===== config.mk =====
export PLATFORM = asap7
export DESIGN_NAME = fetch_unit_flat
export DESIGN_NICKNAME = d
export VERILOG_FILES = /design/src/rtl/cpu_pkg.sv /design/src/rtl/fetch_unit_if.sv /design/src/rtl/fetch_fifo.sv /design/src/rtl/fetch_unit.sv /design/src/flat_wrapper.sv
export SDC_FILE = /design/constraint.sdc
export NUM_CORES = 1
export LEC_CHECK = 0
export BUFFER_PORTS_ARGS = -buffer_cell BUFx4_ASAP7_75t_R
export CAP_MARGIN = 20
export CELL_PAD_IN_SITES_DETAIL_PLACEMENT = 0
export CELL_PAD_IN_SITES_GLOBAL_PLACEMENT = 2
export CORE_MARGIN = 2
export CORE_UTILIZATION = 37
export CORNER = WC
export DETAILED_ROUTE_END_ITERATION = 8
export GPL_TIMING_DRIVEN = 0
export HOLD_SLACK_MARGIN = 10.0
export PLACE_DENSITY_LB_ADDON = 0.1
export SYNTH_ARGS = -nofsm -noshare
export SYNTH_HDL_FRONTEND = slang
export SYNTH_HIERARCHICAL = 1
export SYNTH_MINIMUM_KEEP_SIZE = 0
export SYNTH_SLANG_ARGS = --single-unit
export TNS_END_PERCENT = 10

===== constraint.sdc =====
# times in ps, capacitances in fF
create_clock -name clk -period 1230 [get_ports clk]
set_input_delay 61.5 -clock clk [delete_from_list [all_inputs] [get_ports clk]]
set_output_delay 61.5 -clock clk [all_outputs]
set_load 0.5 [all_outputs]

===== src/rtl/cpu_pkg.sv =====
// ============================================================================
// Module   : cpu_pkg
// Brief    : Shared CPU types and defaults (next-PC modes, XLEN, reset PC).
// Revision : 1.0
// ============================================================================
`default_nettype none

package cpu_pkg;

    typedef enum logic [1:0] {
        NPC_SEQ  = 2'b00,
        NPC_BR   = 2'b01,
        NPC_JAL  = 2'b10,
        NPC_JALR = 2'b11
    } npc_op_e;

    localparam int          CPU_XLEN     = 32;
    localparam logic [31:0] CPU_RESET_PC = 32'h0000_0000;

endpackage

`default_nettype wire


===== src/rtl/fetch_unit_if.sv =====
// ============================================================================
// Module   : fetch_unit_if
// Brief    : Redirect, IROM and decode-handshake signals of the fetch stage.
// Revision : 1.0
// ============================================================================
`default_nettype none

interface fetch_unit_if
    import cpu_pkg::*;
#(
    parameter int XLEN    = CPU_XLEN,
    parameter int IADDR_W = 14
) ();

    logic [1:0]         redir_op;
    logic               br;
    logic [XLEN-1:0]    redir_base;
    logic [XLEN-1:0]    offset;
    logic               imem_en;
    logic [IADDR_W-1:0] imem_addr;
    logic [XLEN-1:0]    imem_data;
    logic               inst_valid;
    logic               inst_ready;
    logic [XLEN-1:0]    inst;
    logic [XLEN-1:0]    inst_pc;
    logic [XLEN-1:0]    inst_pc4;
    logic               redir_taken;

    modport master (
        input  redir_op, br, redir_base, offset, imem_data, inst_ready,
        output imem_en, imem_addr, inst_valid, inst, inst_pc, inst_pc4, redir_taken
    );

    modport slave (
        output redir_op, br, redir_base, offset, imem_data, inst_ready,
        input  imem_en, imem_addr, inst_valid, inst, inst_pc, inst_pc4, redir_taken
    );

endinterface

`default_nettype wire


===== src/rtl/fetch_fifo.sv =====
// ============================================================================
// Module   : fetch_fifo
// Brief    : Small power-of-two FIFO with synchronous flush and count output.
// Revision : 1.0
// ============================================================================
`default_nettype none

module fetch_fifo #(
    parameter  int WIDTH = 64,
    parameter  int DEPTH = 4,
    localparam int AW    = $clog2(DEPTH),
    localparam int CW    = AW + 1
) (
    input  wire logic             clk,
    input  wire logic             rst,
    input  wire logic             i_flush,
    input  wire logic             i_push,
    input  wire logic [WIDTH-1:0] i_wdata,
    input  wire logic             i_pop,
    output      logic [WIDTH-1:0] o_rdata,
    output      logic             o_valid,
    output      logic [CW-1:0]    o_count
);

    logic [WIDTH-1:0] r_mem [DEPTH];
    logic [AW-1:0]    r_wr_ptr;
    logic [AW-1:0]    r_rd_ptr;
    logic [CW-1:0]    r_count;
    logic             w_do_push;
    logic             w_do_pop;

    // Flush wins over any same-cycle push or pop.
    assign w_do_push = i_push && !i_flush;
    assign w_do_pop  = i_pop && (r_count != '0) && !i_flush;

    always_ff @(posedge clk or posedge rst) begin
        if (rst) begin
            for (int i = 0; i < DEPTH; i++) begin
                r_mem[i] <= '0;
            end
            r_wr_ptr <= '0;
            r_rd_ptr <= '0;
            r_count  <= '0;
        end else if (i_flush) begin
            r_wr_ptr <= '0;
            r_rd_ptr <= '0;
            r_count  <= '0;
        end else begin
            if (w_do_push) begin
                r_mem[r_wr_ptr] <= i_wdata;
                r_wr_ptr        <= r_wr_ptr + AW'(1);
            end
            if (w_do_pop) begin
                r_rd_ptr <= r_rd_ptr + AW'(1);
            end
            r_count <= r_count + CW'(w_do_push) - CW'(w_do_pop);
        end
    end

    assign o_rdata = r_mem[r_rd_ptr];
    assign o_valid = (r_count != '0);
    assign o_count = r_count;

endmodule

`default_nettype wire


===== src/rtl/fetch_unit.sv =====
// ============================================================================
// Module   : fetch_unit
// Brief    : Instruction fetch stage: PC, next-PC select, IROM credit, queue.
// Revision : 1.0
// ============================================================================
`default_nettype none

module fetch_unit
    import cpu_pkg::*;
#(
    parameter int              XLEN     = CPU_XLEN,
    parameter int              IADDR_W  = 14,
    parameter int              DEPTH    = 4,
    parameter logic [XLEN-1:0] RESET_PC = XLEN'(CPU_RESET_PC)
) (
    input  wire logic    clk,
    input  wire logic    rst,
    fetch_unit_if.master bus
);

    localparam int CW = $clog2(DEPTH) + 1;

    npc_op_e         w_op;
    logic            w_redir;
    logic [XLEN-1:0] w_sum;
    logic [XLEN-1:0] w_target;
    logic            w_pop;
    logic            w_push;
    logic            w_issue;
    logic [CW:0]     w_credit;
    logic [CW-1:0]   w_count;
    logic [2*XLEN-1:0] w_head;

    logic [XLEN-1:0] r_pc;
    logic [XLEN-1:0] r_req_pc;
    logic            r_inflight;
    logic            r_kill;

    assign w_op = npc_op_e'(bus.redir_op);

    always_comb begin
        w_redir = 1'b0;
        case (w_op)
            NPC_BR:            w_redir = bus.br;
            NPC_JAL, NPC_JALR: w_redir = 1'b1;
            default:           w_redir = 1'b0;
        endcase
    end

    assign w_sum    = bus.redir_base + bus.offset;
    assign w_target = w_sum & ~XLEN'(3);

    // Credit counts the outstanding request so the queue can never overflow.
    assign w_pop    = bus.inst_valid && bus.inst_ready;
    assign w_credit = {1'b0, w_count} + (CW+1)'(r_inflight) - (CW+1)'(w_pop);
    assign w_issue  = !rst && !w_redir && (w_credit < (CW+1)'(DEPTH));
    assign w_push   = r_inflight && !r_kill && !w_redir;

    always_ff @(posedge clk or posedge rst) begin
        if (rst) begin
            r_pc       <= RESET_PC;
            r_req_pc   <= RESET_PC;
            r_inflight <= 1'b0;
            r_kill     <= 1'b0;
        end else begin
            if (w_redir) begin
                r_pc <= w_target;
            end else if (w_issue) begin
                r_pc <= r_pc + XLEN'(4);
            end
            if (w_issue) begin
                r_req_pc <= r_pc;
            end
            r_inflight <= w_issue;
            r_kill     <= w_redir;
        end
    end

    fetch_fifo #(
        .WIDTH (2*XLEN),
        .DEPTH (DEPTH)
    ) u_fifo (
        .clk     (clk),
        .rst     (rst),
        .i_flush (w_redir),
        .i_push  (w_push),
        .i_wdata ({r_req_pc, bus.imem_data}),
        .i_pop   (w_pop),
        .o_rdata (w_head),
        .o_valid (bus.inst_valid),
        .o_count (w_count)
    );

    assign bus.imem_en     = w_issue;
    assign bus.imem_addr   = r_pc[IADDR_W+1:2];
    assign bus.redir_taken = w_redir;
    assign bus.inst        = w_head[XLEN-1:0];
    assign bus.inst_pc     = w_head[2*XLEN-1:XLEN];
    assign bus.inst_pc4    = w_head[2*XLEN-1:XLEN] + XLEN'(4);

endmodule

`default_nettype wire


===== src/flat_wrapper.sv =====
// flat-port wrapper written by rule: the top's interface ports become plain ports
module fetch_unit_flat import cpu_pkg::*;
#(
    parameter int              XLEN     = CPU_XLEN,
    parameter int              IADDR_W  = 14,
    parameter int              DEPTH    = 4,
    parameter logic [XLEN-1:0] RESET_PC = XLEN'(CPU_RESET_PC)
)
  (clk, rst, bus_redir_op, bus_br, bus_redir_base, bus_offset, bus_imem_data, bus_inst_ready, bus_imem_en, bus_imem_addr, bus_inst_valid, bus_inst, bus_inst_pc, bus_inst_pc4, bus_redir_taken);
  fetch_unit_if #(.XLEN(XLEN), .IADDR_W(IADDR_W)) bus_i ();
  input  wire logic clk;
  input  wire logic rst;
  input wire logic [$bits(bus_i.redir_op)-1:0] bus_redir_op;
  input wire logic [$bits(bus_i.br)-1:0] bus_br;
  input wire logic [$bits(bus_i.redir_base)-1:0] bus_redir_base;
  input wire logic [$bits(bus_i.offset)-1:0] bus_offset;
  input wire logic [$bits(bus_i.imem_data)-1:0] bus_imem_data;
  input wire logic [$bits(bus_i.inst_ready)-1:0] bus_inst_ready;
  output wire logic [$bits(bus_i.imem_en)-1:0] bus_imem_en;
  output wire logic [$bits(bus_i.imem_addr)-1:0] bus_imem_addr;
  output wire logic [$bits(bus_i.inst_valid)-1:0] bus_inst_valid;
  output wire logic [$bits(bus_i.inst)-1:0] bus_inst;
  output wire logic [$bits(bus_i.inst_pc)-1:0] bus_inst_pc;
  output wire logic [$bits(bus_i.inst_pc4)-1:0] bus_inst_pc4;
  output wire logic [$bits(bus_i.redir_taken)-1:0] bus_redir_taken;
  assign bus_i.redir_op = bus_redir_op;
  assign bus_i.br = bus_br;
  assign bus_i.redir_base = bus_redir_base;
  assign bus_i.offset = bus_offset;
  assign bus_i.imem_data = bus_imem_data;
  assign bus_i.inst_ready = bus_inst_ready;
  assign bus_imem_en = bus_i.imem_en;
  assign bus_imem_addr = bus_i.imem_addr;
  assign bus_inst_valid = bus_i.inst_valid;
  assign bus_inst = bus_i.inst;
  assign bus_inst_pc = bus_i.inst_pc;
  assign bus_inst_pc4 = bus_i.inst_pc4;
  assign bus_redir_taken = bus_i.redir_taken;
  fetch_unit #(.XLEN(XLEN), .IADDR_W(IADDR_W), .DEPTH(DEPTH), .RESET_PC(RESET_PC)) u_core (.clk(clk), .rst(rst), .bus(bus_i));
endmodule

Word level (Yosys, flattened, before mapping) --
Cells that the tools add are included.
Storage, ports and cells: flip-flop bits (word level) 329, latch bits 0, RAM bits 0, memory bits (read-only) 0, input port bits 102, logic and storage cells 62, memories kept 0
Operators by class: $add $sub $neg 9, $mul 0, divide/modulo/power cells 0, order comparisons 4, equality and inequality tests 3, shifts and indexed selects 0, multiplexer cells 14, bitwise gates (word level) 3, reductions and logical operators 18
Operator list (number):
- $bwmux 256 | 1
- $mux 64 | 3
- $bmux 64 s2 | 1
- $demux 64 s2 | 1
- $add 32x3->32 const B | 2
- $mux 32 | 2
- $add 32x32->32 | 1
- $logic_and 1x1->1 | 9
- $mux 2 | 4
- $ge 3x3->1 const B | 2
- $not 2->3 | 2
- $reduce_bool 2->1 | 3
- $add 2x1->2 const B | 2
- $add 3x1->4 | 1
- $eq 2x2->1 const B | 2
- $lt 4x3->1 const B | 1
- $sub 4x1->4 | 1
- $add 3x1->3 | 1
- $logic_not 1->1 | 3
- $lt 3x1->1 const B | 1
- $mux 3 | 1
- $reduce_bool 3->1 | 1
- $sub 3x1->3 | 1
- $eq 2x1->1 const B | 1
- other kinds (4) | 4

Longest topological paths before layout --
Gate-level depths: netlist of the first run.
depth after elaboration 9, gate-level depth with buffers 15, depth with buffers taken out 12

Modules after synthesis --
Netlist of the first run, hierarchy kept.
Modules (own cells, without submodules):
- fetch_fifo | times used 1, cells each 1577, area an instance 218.817 um^2, sequential area each 99.698 um^2
- fetch_unit | times used 1, cells each 655, area an instance 84.885 um^2, sequential area each 23.503 um^2

Worst setup path after synthesis of the first run --
No wires, ideal clock.
path kind flip-flop to output port, start point register u_core.u_fifo.r_rd_ptr[0], end point output port bus_inst_pc4[31], arrival 836.1 ps, required time 1168.5 ps, setup slack 332.4 ps, stages on the path, launching flop included 16, cell sequence DFFASRHQNx1 -> BUFx3 -> BUFx3 -> BUFx3 -> NAND2x1 -> OA21x2 -> AO21x1 -> AND5x2 -> AND4x1 -> AND4x1 -> AND3x2 -> AND5x1 -> AND4x2 -> AND2x4 -> AND5x1 -> XOR2x1
On the way: cells in the longest elaborated chain, start to end 5
Ends and longest elaborated chain:
- start, declared | line fetch_fifo.sv:27 | logic [AW-1:0] r_rd_ptr;
- start signal, assigned | line fetch_fifo.sv:54 | r_rd_ptr <= r_rd_ptr + AW'(1);
- $not 2->3 (not written as such) | line fetch_fifo.sv:60 | assign o_rdata = r_mem[r_rd_ptr];
- $bmux 64 s2 | line fetch_fifo.sv:60
- $mux 64 (not written as such) (2 in series) | line fetch_fifo.sv:60
- named net bus_inst_pc[2] | line flat_wrapper.sv:23 | output wire logic [$bits(bus_i.inst_pc)-1:0] bus_inst_pc;
- $add 32x3->32 | line fetch_unit.sv:99 | assign bus.inst_pc4 = w_head[2*XLEN-1:XLEN] + XLEN'(4);
- end, declared | line flat_wrapper.sv:24 | output wire logic [$bits(bus_i.inst_pc4)-1:0] bus_inst_pc4;
The timed path passes the listed nets, and every way through them passes these cells. The select of a mux whose other input is x is not followed.

Worst setup path after layout of the first run --
start point register u_core.u_fifo.r_rd_ptr[0], end point output port bus_inst_pc4[31]
On the way: cells in the longest elaborated chain, start to end 5
Ends and longest elaborated chain (line):
- $not 2->3 (not written as such) | fetch_fifo.sv:60
- $bmux 64 s2 | fetch_fifo.sv:60
- $mux 64 (not written as such) (2 in series) | fetch_fifo.sv:60
- $add 32x3->32 | fetch_unit.sv:99
Every way passes these cells. The select of a mux whose other input is x is not followed.

==> results.sh, run 1 <==
export IMPL_antenna_cells=0
export IMPL_synth_top_area_share=0.406
export IMPL_ff2ff_path_depth=12
export IMPL_yosysWarnings=34
export IMPL_tightestPinTransition_ps=153
export IMPL_layout_min_cycle_time_ps=1178
export IMPL_irDropWorstVdd_mv=1.08
export IMPL_route_detailed_drc=0
export IMPL_period_share=0.958
export IMPL_vias_per_cell=7.54
export IMPL_tns_ps=0
export IMPL_synth_top_area_cell="DFFASRHQNx1"
export IMPL_p_per_area_nw_per_um2=1790
export IMPL_dp_cells=3047
export IMPL_path_cells="BUFx3, BUFx3, BUFx3, NAND2x1, OA21x2, AO21x1, AND5x2, AND4x1, AND4x1, AND3x4, AND5x1, AND4x2, AND2x4, AND5x1, XOR2x1, BUFx4"
export IMPL_drv_cap=0
export IMPL_cp_arrival_ps=1116
export IMPL_wirelength_um=8660
export IMPL_fmax_mhz=849
export IMPL_utilization=0.444
export IMPL_fp_dieH_um=32.6
export IMPL_fillCellCount=4412
export IMPL_async_reset_ff_frac=1.00
export IMPL_ys_types=48
export IMPL_grt_use_total=0.0945
export IMPL_cts_max_path_buffers=3
export IMPL_grt_max_degree=49
export IMPL_cts_tree="built"
export IMPL_grt_overflow=0
export IMPL_ant_nets=0
export IMPL_hold_slack_ps=21.0
export IMPL_cp_required_ps=1169
export IMPL_area_growth_pct=18.3
export IMPL_grt_pass1_wl_um=12800
export IMPL_drv_slew=0
export IMPL_yosysMostFrequentCell="INVx1"
export IMPL_critPathMaxStageDelay_ps=85
export IMPL_numCtsBuffers=21
export IMPL_synthFlopType="DFFASRHQNx1"
export IMPL_cts_htree_levels=1
export IMPL_cts_root_buf="BUFx8"
export IMPL_nets=2912
export IMPL_clkSinkCount=325
export IMPL_layout_drive_gt1_share=0.384
export IMPL_netlist_instances=2232
export IMPL_ys_ff_latch=325
export IMPL_ys_seq_area_frac=0.406
export IMPL_maxSlewHeadroom=0.520
export IMPL_yosys_top_cells_count="INVx1, DFFASRHQNx1, OA21x2, OR5x1, NAND2x1"
export IMPL_dieArea_um2=1070
export IMPL_core_um2=810
export IMPL_instances_no_fill=3085
export IMPL_first_iter_violations=502
export IMPL_vias=23300
export IMPL_hold_viol_final=0
export IMPL_holdCritPathClass="in -> reg"
export IMPL_gp_congestion=0.572
export IMPL_clk_latency_ps=131
export IMPL_rsz0062_at_grt="no"
export IMPL_clk_pin_slew_ps=23
export IMPL_clock_skew_final_ps=11.5
export IMPL_grt_pass1_vias=21300
export IMPL_dp_hpwl_um=6660
export IMPL_cpMostUsedCell="BUFx3"
export IMPL_critPathKind="reg -> out"
export IMPL_holdPathStages=3
export IMPL_endpoint_kind="primary output"
export IMPL_postSynthAreaPerCell_um2=0.136
export IMPL_port_buffers=214
export IMPL_cp_max_fo=10
export IMPL_finalSetupViolations=0
export IMPL_synth_area_top_cells="DFFASRHQNx1, OA21x2, OR5x1"
export IMPL_start_util=0.375
export IMPL_row_count=105
export IMPL_crit_path_start_kind="flip-flop"
export IMPL_avgRoutedWirePerCell_um=2.81
export IMPL_run_status="finished, final reports clean"
export IMPL_ios=215
export IMPL_slowest_stage="DFFASRHQNx1"
export IMPL_die_w_um=32.6
export IMPL_drt_pass1_iterations=4
export IMPL_syn_cell_area_um2=304
export IMPL_p_leak_nw=4030
-- per-layer routing --
layer  GRT usage  up-vias  wire (um)
M1             -     8603          -
M2         0.215    13300       3370
M3         0.205     1193       4420
M4        0.0246      138        723
M5        0.0121        0        145
M6             0        0          0
M7             0        -          0
-- placed cells by master (no fill, tap or decap), types with 18 or more instances in the layout --
master	count
AND2x2	70
BUFx16f	23
TIEHIx1	325
INVx1	323
BUFx4	214
OR3x1	24
NAND2x1	188
DFFASRHQNx1	325
BUFx3	29
OR5x1	195
XOR2x2	67
AND5x1	67
AO21x1	117
MAJx2	33
BUFx2	168
OA211x2	71
OA21x2	302
BUFx6f	18
AOI21x1	76
AND3x1	30
XNOR2x2	33
-- kinds of logic after synthesis --
kind of cell               after synthesis  synth area share
other                                    3          0.000432
and+or+nand+nor                        621             0.207
adders and majority gates               34            0.0149
AOI/OAI and AO/OA                      597             0.208
xor gates and xnor gates               102            0.0540
buffers and inverters                  550             0.111
DFF                                    325             0.406
-- repair_timing --
action	4_1_cts	5_1_grt
hold buffers	2	0
setup buffers	0	0
gates resized for setup	2	3
hold endpoints to repair	40	0
endpoints found under the setup margin	7	4
-- worst max-delay path: cells and delay by family, from the launching register on --
family	cells	cell delay, ps
AO/OA/AOI/OAI	2	92
XOR/XNOR	1	37
buffers and inverters	4	191
flip-flops	1	85
AND/OR/NAND/NOR	9	567
-- final timing paths --
check	start	endpoint	slack, ps
max in group asynchronous	rst	u_core/u_fifo/r_mem[12]	1009
min	bus_imem_data[30]	u_core/u_fifo/r_mem[94]	21
min in group asynchronous	rst	u_core/r_pc[16]	32
max reg2reg	u_core/u_fifo/o_count[0]	u_core/r_req_pc[27]	446
max	u_core/u_fifo/r_rd_ptr[0]	bus_inst_pc4[31]	52
min reg2reg	u_core/r_req_pc[30]	u_core/r_req_pc[30]	84
-- through the flow --
stage	power (mW)	instance area [um2]	setup slack, ps
4_1_cts	0.646	359	4.34
6_report	0.642	359	52.2
3_3_place_gp	0.450	348	73.4
2_1_floorplan	0.368	318	332
3_5_place_dp	0.452	351	73.6
5_1_grt	0.665	359	8.13
-- final cells by class --
type	instances	area (um2)	area share
multi-input combinational	1354	147	0.409
sequential	325	123	0.343
timing repair buffer	224	24.9	0.0693
buffer	220	19.1	0.0531
inverter	330	14.7	0.0408
tie	333	14.6	0.0405
clock buffer	31	7.83	0.0218
tap	263	7.67	0.0213
clock inverter	5	0.612	0.00170
-- power breakdown --
part           total (mW)  internal (mW)  leakage [nW]  switching (mW)
clock               0.195          0.105           172          0.0903
sequential          0.219          0.200           703          0.0183
combinational       0.228          0.130          3160          0.0954
total               0.642          0.434          4030           0.204
-- flip-flops by register name (all words and copies together) (netlist names) --
| name | flops |
|---|---|
| u_core/u_fifo/r_mem | 256 |
| u_core/u_fifo/r_wr_ptr | 2 |
| u_core/u_fifo/r_rd_ptr | 2 |
| u_core/r_pc | 30 |
| u_core/r_req_pc | 30 |
| u_core/u_fifo/o_count | 3 |
| u_core/r_kill | 1 |
| u_core/r_inflight | 1 |
(Power assumes the default switching activity.)
==> inputs of run 2 (changes only) <==
--- a/config.mk
+++ b/config.mk
@@ -9,6 +9,7 @@
 export CAP_MARGIN = 20
 export CELL_PAD_IN_SITES_DETAIL_PLACEMENT = 0
 export CELL_PAD_IN_SITES_GLOBAL_PLACEMENT = 2
+export CORE_ASPECT_RATIO = 0.8
 export CORE_MARGIN = 2
 export CORE_UTILIZATION = 37
 export CORNER = WC
==> constraint.sdc (replaced) <==
# times in ps, capacitances in fF
create_clock -name clk -period 1230 [get_ports clk]
set_input_delay 0 -clock clk [delete_from_list [all_inputs] [get_ports clk]]
set_output_delay 0 -clock clk [all_outputs]
set_load 0.5 [all_outputs]
==> run 2 against run 1 <==
Against the previous run: sequential share of layout area down 1.3 points; worst hold slack lost 4.2 ps; first-iteration DRC count increased by 12%; critical path depth is 2 lower; total power up 0.94%; clock power decreased by 3%; fmax rose by 3.1%; critical endpoint unchanged; worst setup slack gained 35 ps; design area increased by 3.8%; routed wire length increased by 2.2%; sequential power about the same.
==> results.sh, run 2 (same netlist as run 1, synthesis figures left out) <==
export IMPL_cts_htree_levels=1
export IMPL_p_leak_nw=4230
export IMPL_row_count=94
export IMPL_critPathKind="reg -> out"
export IMPL_ant_nets=0
export IMPL_port_buffers=214
export IMPL_clk_latency_ps=130
export IMPL_grt_pass1_wl_um=13100
export IMPL_cts_tree="built"
export IMPL_antenna_cells=0
export IMPL_fin_area_um2=373
export IMPL_drv_cap=0
export IMPL_avgRoutedWirePerCell_um=2.71
export IMPL_regMostFlops="u_core/u_fifo/r_mem"
export IMPL_fp_dieH_um=29.6
export IMPL_grt_use_total=0.0959
export IMPL_endpoint_kind="primary output"
export IMPL_tightestPinTransition_ps=219
export IMPL_vias_per_cell=7.48
export IMPL_cp_arrival_ps=1142
export IMPL_crit_path_start_kind="flip-flop"
export IMPL_ios=215
export IMPL_reg_top3="u_core/u_fifo/r_mem (256), u_core/r_pc (30), u_core/r_req_pc (30)"
export IMPL_layout_drive_gt1_share=0.426
export IMPL_numCtsBuffers=21
export IMPL_run_status="finished, final reports clean"
export IMPL_vias=24400
export IMPL_dieArea_um2=1070
export IMPL_postPlaceCellArea_um2=350
export IMPL_irDropWorstVdd_mv=1.06
export IMPL_cts_max_path_buffers=3
export IMPL_grt_pass1_vias=22000
export IMPL_first_iter_violations=561
export IMPL_fmax_mhz=875
export IMPL_drv_slew=0
export IMPL_layout_min_cycle_time_ps=1142
export IMPL_grt_max_degree=58
export IMPL_cp_max_fo=10
export IMPL_die_w_um=36.0
export IMPL_wirelength_um=8850
export IMPL_drt_pass1_iterations=4
export IMPL_nets=3120
export IMPL_tns_ps=0
export IMPL_holdCritPathClass="in -> reg"
export IMPL_power_mw=0.648
export IMPL_rsz0062_at_grt="no"
export IMPL_start_util=0.374
export IMPL_finalSetupViolations=0
export IMPL_final_common_cell="BUFx2"
export IMPL_clk_pin_slew_ps=23
export IMPL_route_detailed_drc=0
export IMPL_clock_skew_final_ps=11.8
export IMPL_period_share=0.929
export IMPL_maxSlewHeadroom=0.316
export IMPL_gp_congestion=0.589
export IMPL_cp_required_ps=1230
export IMPL_core_um2=811
export IMPL_p_per_area_nw_per_um2=1740
export IMPL_cts_root_buf="BUFx8"
export IMPL_layout_common_cells="BUFx2, DFFASRHQNx1, TIEHIx1"
export IMPL_largest_reg_flops=256
export IMPL_clkSinkCount=325
export IMPL_dp_hpwl_um=6680
export IMPL_grt_overflow=0
export IMPL_hold_viol_final=0
export IMPL_area_growth_pct=22.8
[run 2: cell count changes in the layout (fill, tap and decap cells not counted), sizes merged]
cell / delta
CKINVDC: -1
BUF: +204
INV: +5
[run 2: metal layers]
layer,vias to the layer above,track usage,routed length [um]
M7,-,0.000368,4
M6,4,0,0
M5,4,0.0141,220
M2,13800,0.225,3560
M4,166,0.0253,790
M1,9018,-,-
M3,1407,0.200,4270
[run 2: worst paths after layout]
check	from	cells past startpoint	slack, ps	to
min	bus_imem_data[23]	5	17	u_core/u_fifo/r_mem[87]
max	u_core/u_fifo/r_rd_ptr[1]	14	88	bus_inst_pc4[31]
min reg2reg	u_core/u_fifo/r_mem[206]	1	85	u_core/u_fifo/r_mem[206]
min in group asynchronous	rst	6	37	u_core/r_req_pc[21]
max reg2reg	u_core/u_fifo/o_count[0]	12	418	u_core/r_req_pc[26]
max in group asynchronous	rst	8	1053	u_core/u_fifo/r_mem[91]
[run 2: metrics by stage]
step                std cells  utilization  hold slack, ps  setup slack (ps)
floorplan                2562            -            52.5               394
global placement         3012        0.428            84.8               179
detailed placement       3019        0.431            51.1               167
CTS                      3266        0.460            10.1              20.4
global route             3266        0.460            10.2              46.2
finish                   3266        0.460            16.8              87.5
[run 2: worst max-delay path: stages, from the launching register on]
cell and delay, ps:
DFFASRHQNx1 108, BUFx2 68, INVx2 66, BUFx2 76, AO21x1 68, AND5x2 73
AND4x1 70, AND4x1 69, AND3x2 70, AND5x1 79, AND4x2 72, AND2x4 42
AND5x1 69, XOR2x1 35, BUFx4 37
[run 2: timing repair]
item	in CTS	in global routing
hold buffers	211	0
setup buffers	0	0
endpoints found under the setup margin	0	2
endpoints found under the hold margin	326	0
resized for setup	0	1
[run 2: final cells by class]
class	count	area [um2]
tie	333	14.6
buffer	220	19.1
clock inverter	9	0.744
multi-input combinational	1354	147
fill	4331	438
inverter	330	14.6
timing repair buffer	432	40.0
clock buffer	27	7.17
tap	236	6.88
sequential	325	123
[run 2: where the power goes]
group	switching [mW]	internal [mW]
Clock	0.0919	0.0980
Combinational	0.0985	0.137
Sequential	0.0185	0.200
Total	0.209	0.435
==> inputs of run 3 (changes only) <==
--- a/config.mk
+++ b/config.mk
@@ -14,7 +14,6 @@
 export CORE_UTILIZATION = 37
 export CORNER = WC
 export DETAILED_ROUTE_END_ITERATION = 8
-export GPL_TIMING_DRIVEN = 0
 export HOLD_SLACK_MARGIN = 10.0
 export PLACE_DENSITY_LB_ADDON = 0.1
 export SYNTH_ARGS = -nofsm -noshare
==> run 3 against run 2 <==
Against the previous run: sequential share of layout area increased by 1.5 points; register-to-register slack worse by 22 ps; largest power group unchanged; worst hold slack better by 1.1 ps; combinational power shrank 3%; via count fell by 3.3%; critical endpoint unchanged; flip-flop and latch count unchanged; die area did not move.
==> results.sh, run 3 (same netlist as run 1, synthesis figures left out) <==
export IMPL_run_status="finished, final reports clean"
export IMPL_postCtsSetupRepairBufs=0
export IMPL_layout_common_cells="DFFASRHQNx1, TIEHIx1, INVx1"
export IMPL_layout_drive_gt1_share=0.393
export IMPL_cp_required_ps=1230
export IMPL_fin_ws_ps=109
export IMPL_clk_pin_slew_ps=22
export IMPL_drt_pass1_iterations=4
export IMPL_hold_slack_ps=17.8
export IMPL_ios=215
export IMPL_dp_hpwl_um=5040
export IMPL_irDropWorstVdd_mv=1.19
export IMPL_clk_latency_ps=132
export IMPL_clock_skew_final_ps=13.4
export IMPL_cts_tree="built"
export IMPL_avgRoutedWirePerCell_um=2.66
export IMPL_critPathKind="reg -> out"
export IMPL_reg_top3="u_core/u_fifo/r_mem (256), u_core/r_pc (30), u_core/r_req_pc (30)"
export IMPL_cts_htree_levels=1
export IMPL_area_growth_pct=17.6
export IMPL_route_detailed_drc=0
export IMPL_wirelength_um=8250
export IMPL_finalSetupViolations=0
export IMPL_grt_max_degree=116
export IMPL_grt_overflow=0
export IMPL_regMostFlops="u_core/u_fifo/r_mem"
export IMPL_drv_cap=0
export IMPL_dp_cells=2826
export IMPL_p_leak_nw=3820
export IMPL_vias_per_cell=7.63
export IMPL_cts_root_buf="BUFx8"
export IMPL_cp_arrival_ps=1121
export IMPL_largest_reg_flops=256
export IMPL_numCtsBuffers=21
export IMPL_nets=2950
export IMPL_dieArea_um2=1070
export IMPL_postCtsHoldBufs=234
export IMPL_die_w_um=36.0
export IMPL_fillCellCount=4281
export IMPL_cts_max_path_buffers=3
export IMPL_grt_use_total=0.0885
export IMPL_maxSlewHeadroom=0.131
export IMPL_antenna_cells=0
export IMPL_place_ws_ps=234
export IMPL_tightestPinTransition_ps=278
export IMPL_ant_nets=0
export IMPL_core_um2=811
export IMPL_gp_congestion=0.551
export IMPL_rsz0062_at_grt="no"
export IMPL_drv_slew=0
export IMPL_first_iter_violations=574
export IMPL_start_util=0.374
export IMPL_period_share=0.911
export IMPL_layout_min_cycle_time_ps=1121
export IMPL_fp_dieH_um=29.6
export IMPL_holdCritPathClass="in -> reg"
export IMPL_instances_no_fill=3097
export IMPL_clkSinkCount=325
export IMPL_postPlaceCellArea_um2=331
export IMPL_crit_path_start_kind="flip-flop"
export IMPL_cp_max_fo=33
export IMPL_tns_ps=0
export IMPL_p_per_area_nw_per_um2=1830
export IMPL_grt_pass1_wl_um=12300
export IMPL_grt_pass1_vias=20900
export IMPL_endpoint_kind="primary output"
export IMPL_row_count=94
export IMPL_vias=23600
export IMPL_fin_area_um2=357
export IMPL_hold_viol_final=0
export IMPL_port_buffers=214
export IMPL_fmax_mhz=892
==> run 3: final timing paths <==
path | depth (start not counted) | endpoint | start | slack (ps)
worst max-delay path | 12 | bus_inst_pc4[31] | u_core/u_fifo/r_rd_ptr[1] | 109
worst min-delay path | 5 | u_core/r_pc[23] | bus_offset[23] | 18
worst max register to register | 12 | u_core/r_pc[28] | u_core/u_fifo/o_count[0] | 396
worst min register to register | 1 | u_core/r_req_pc[28] | u_core/r_req_pc[28] | 85
max in group asynchronous | 7 | u_core/u_fifo/r_mem[110] | rst | 825
min in group asynchronous | 5 | u_core/u_fifo/r_mem[123] | rst | 23
==> run 3: worst max-delay path: stages (launching register included) <==
cell and delay (ps):
DFFASRHQNx1 172, INVx3 123, AO21x1 78, AND5x2 73, AND4x1 71, AND4x1 69
AND3x2 68, AND5x1 74, AND4x2 70, AND2x4 42, AND5x1 68, XOR2x1 34
BUFx4 37
==> run 3: metal layers <==
layer / vias to the layer above / routed length [um] / GRT usage
M1: 8680 / - / -
M2: 13600 / 3480 / 0.220
M3: 1210 / 3980 / 0.181
M4: 154 / 615 / 0.0185
M5: 0 / 169 / 0.0106
M6: 0 / 0 / 0
M7: - / 0 / 0
==> run 3: power by group <==
group / internal (mW) / switching, mW
registers: 0.200 / 0.0185
logic: 0.133 / 0.0972
clock network: 0.110 / 0.0903
==> run 3: layout make-up <==
cell class	count	area [um2]	area share
Timing Repair Buffer	482	42.3	0.118
Clock buffer	35	8.28	0.0232
Tie cell	333	14.6	0.0408
Tap cell	236	6.88	0.0193
Sequential cell	325	123	0.345
Multi-Input combinational cell	1354	147	0.411
Inverter	330	14.8	0.0415
Clock inverter	2	0.248	0.000694
==> run 3: per-stage QoR <==
| step | power [mW] | util |
|---|---|---|
| after floorplan | 0.368 | - |
| after global placement | 0.443 | 0.408 |
| after detailed placement | 0.444 | 0.408 |
| after CTS | 0.657 | 0.440 |
| after global routing | 0.676 | 0.440 |
| final | 0.652 | 0.440 |
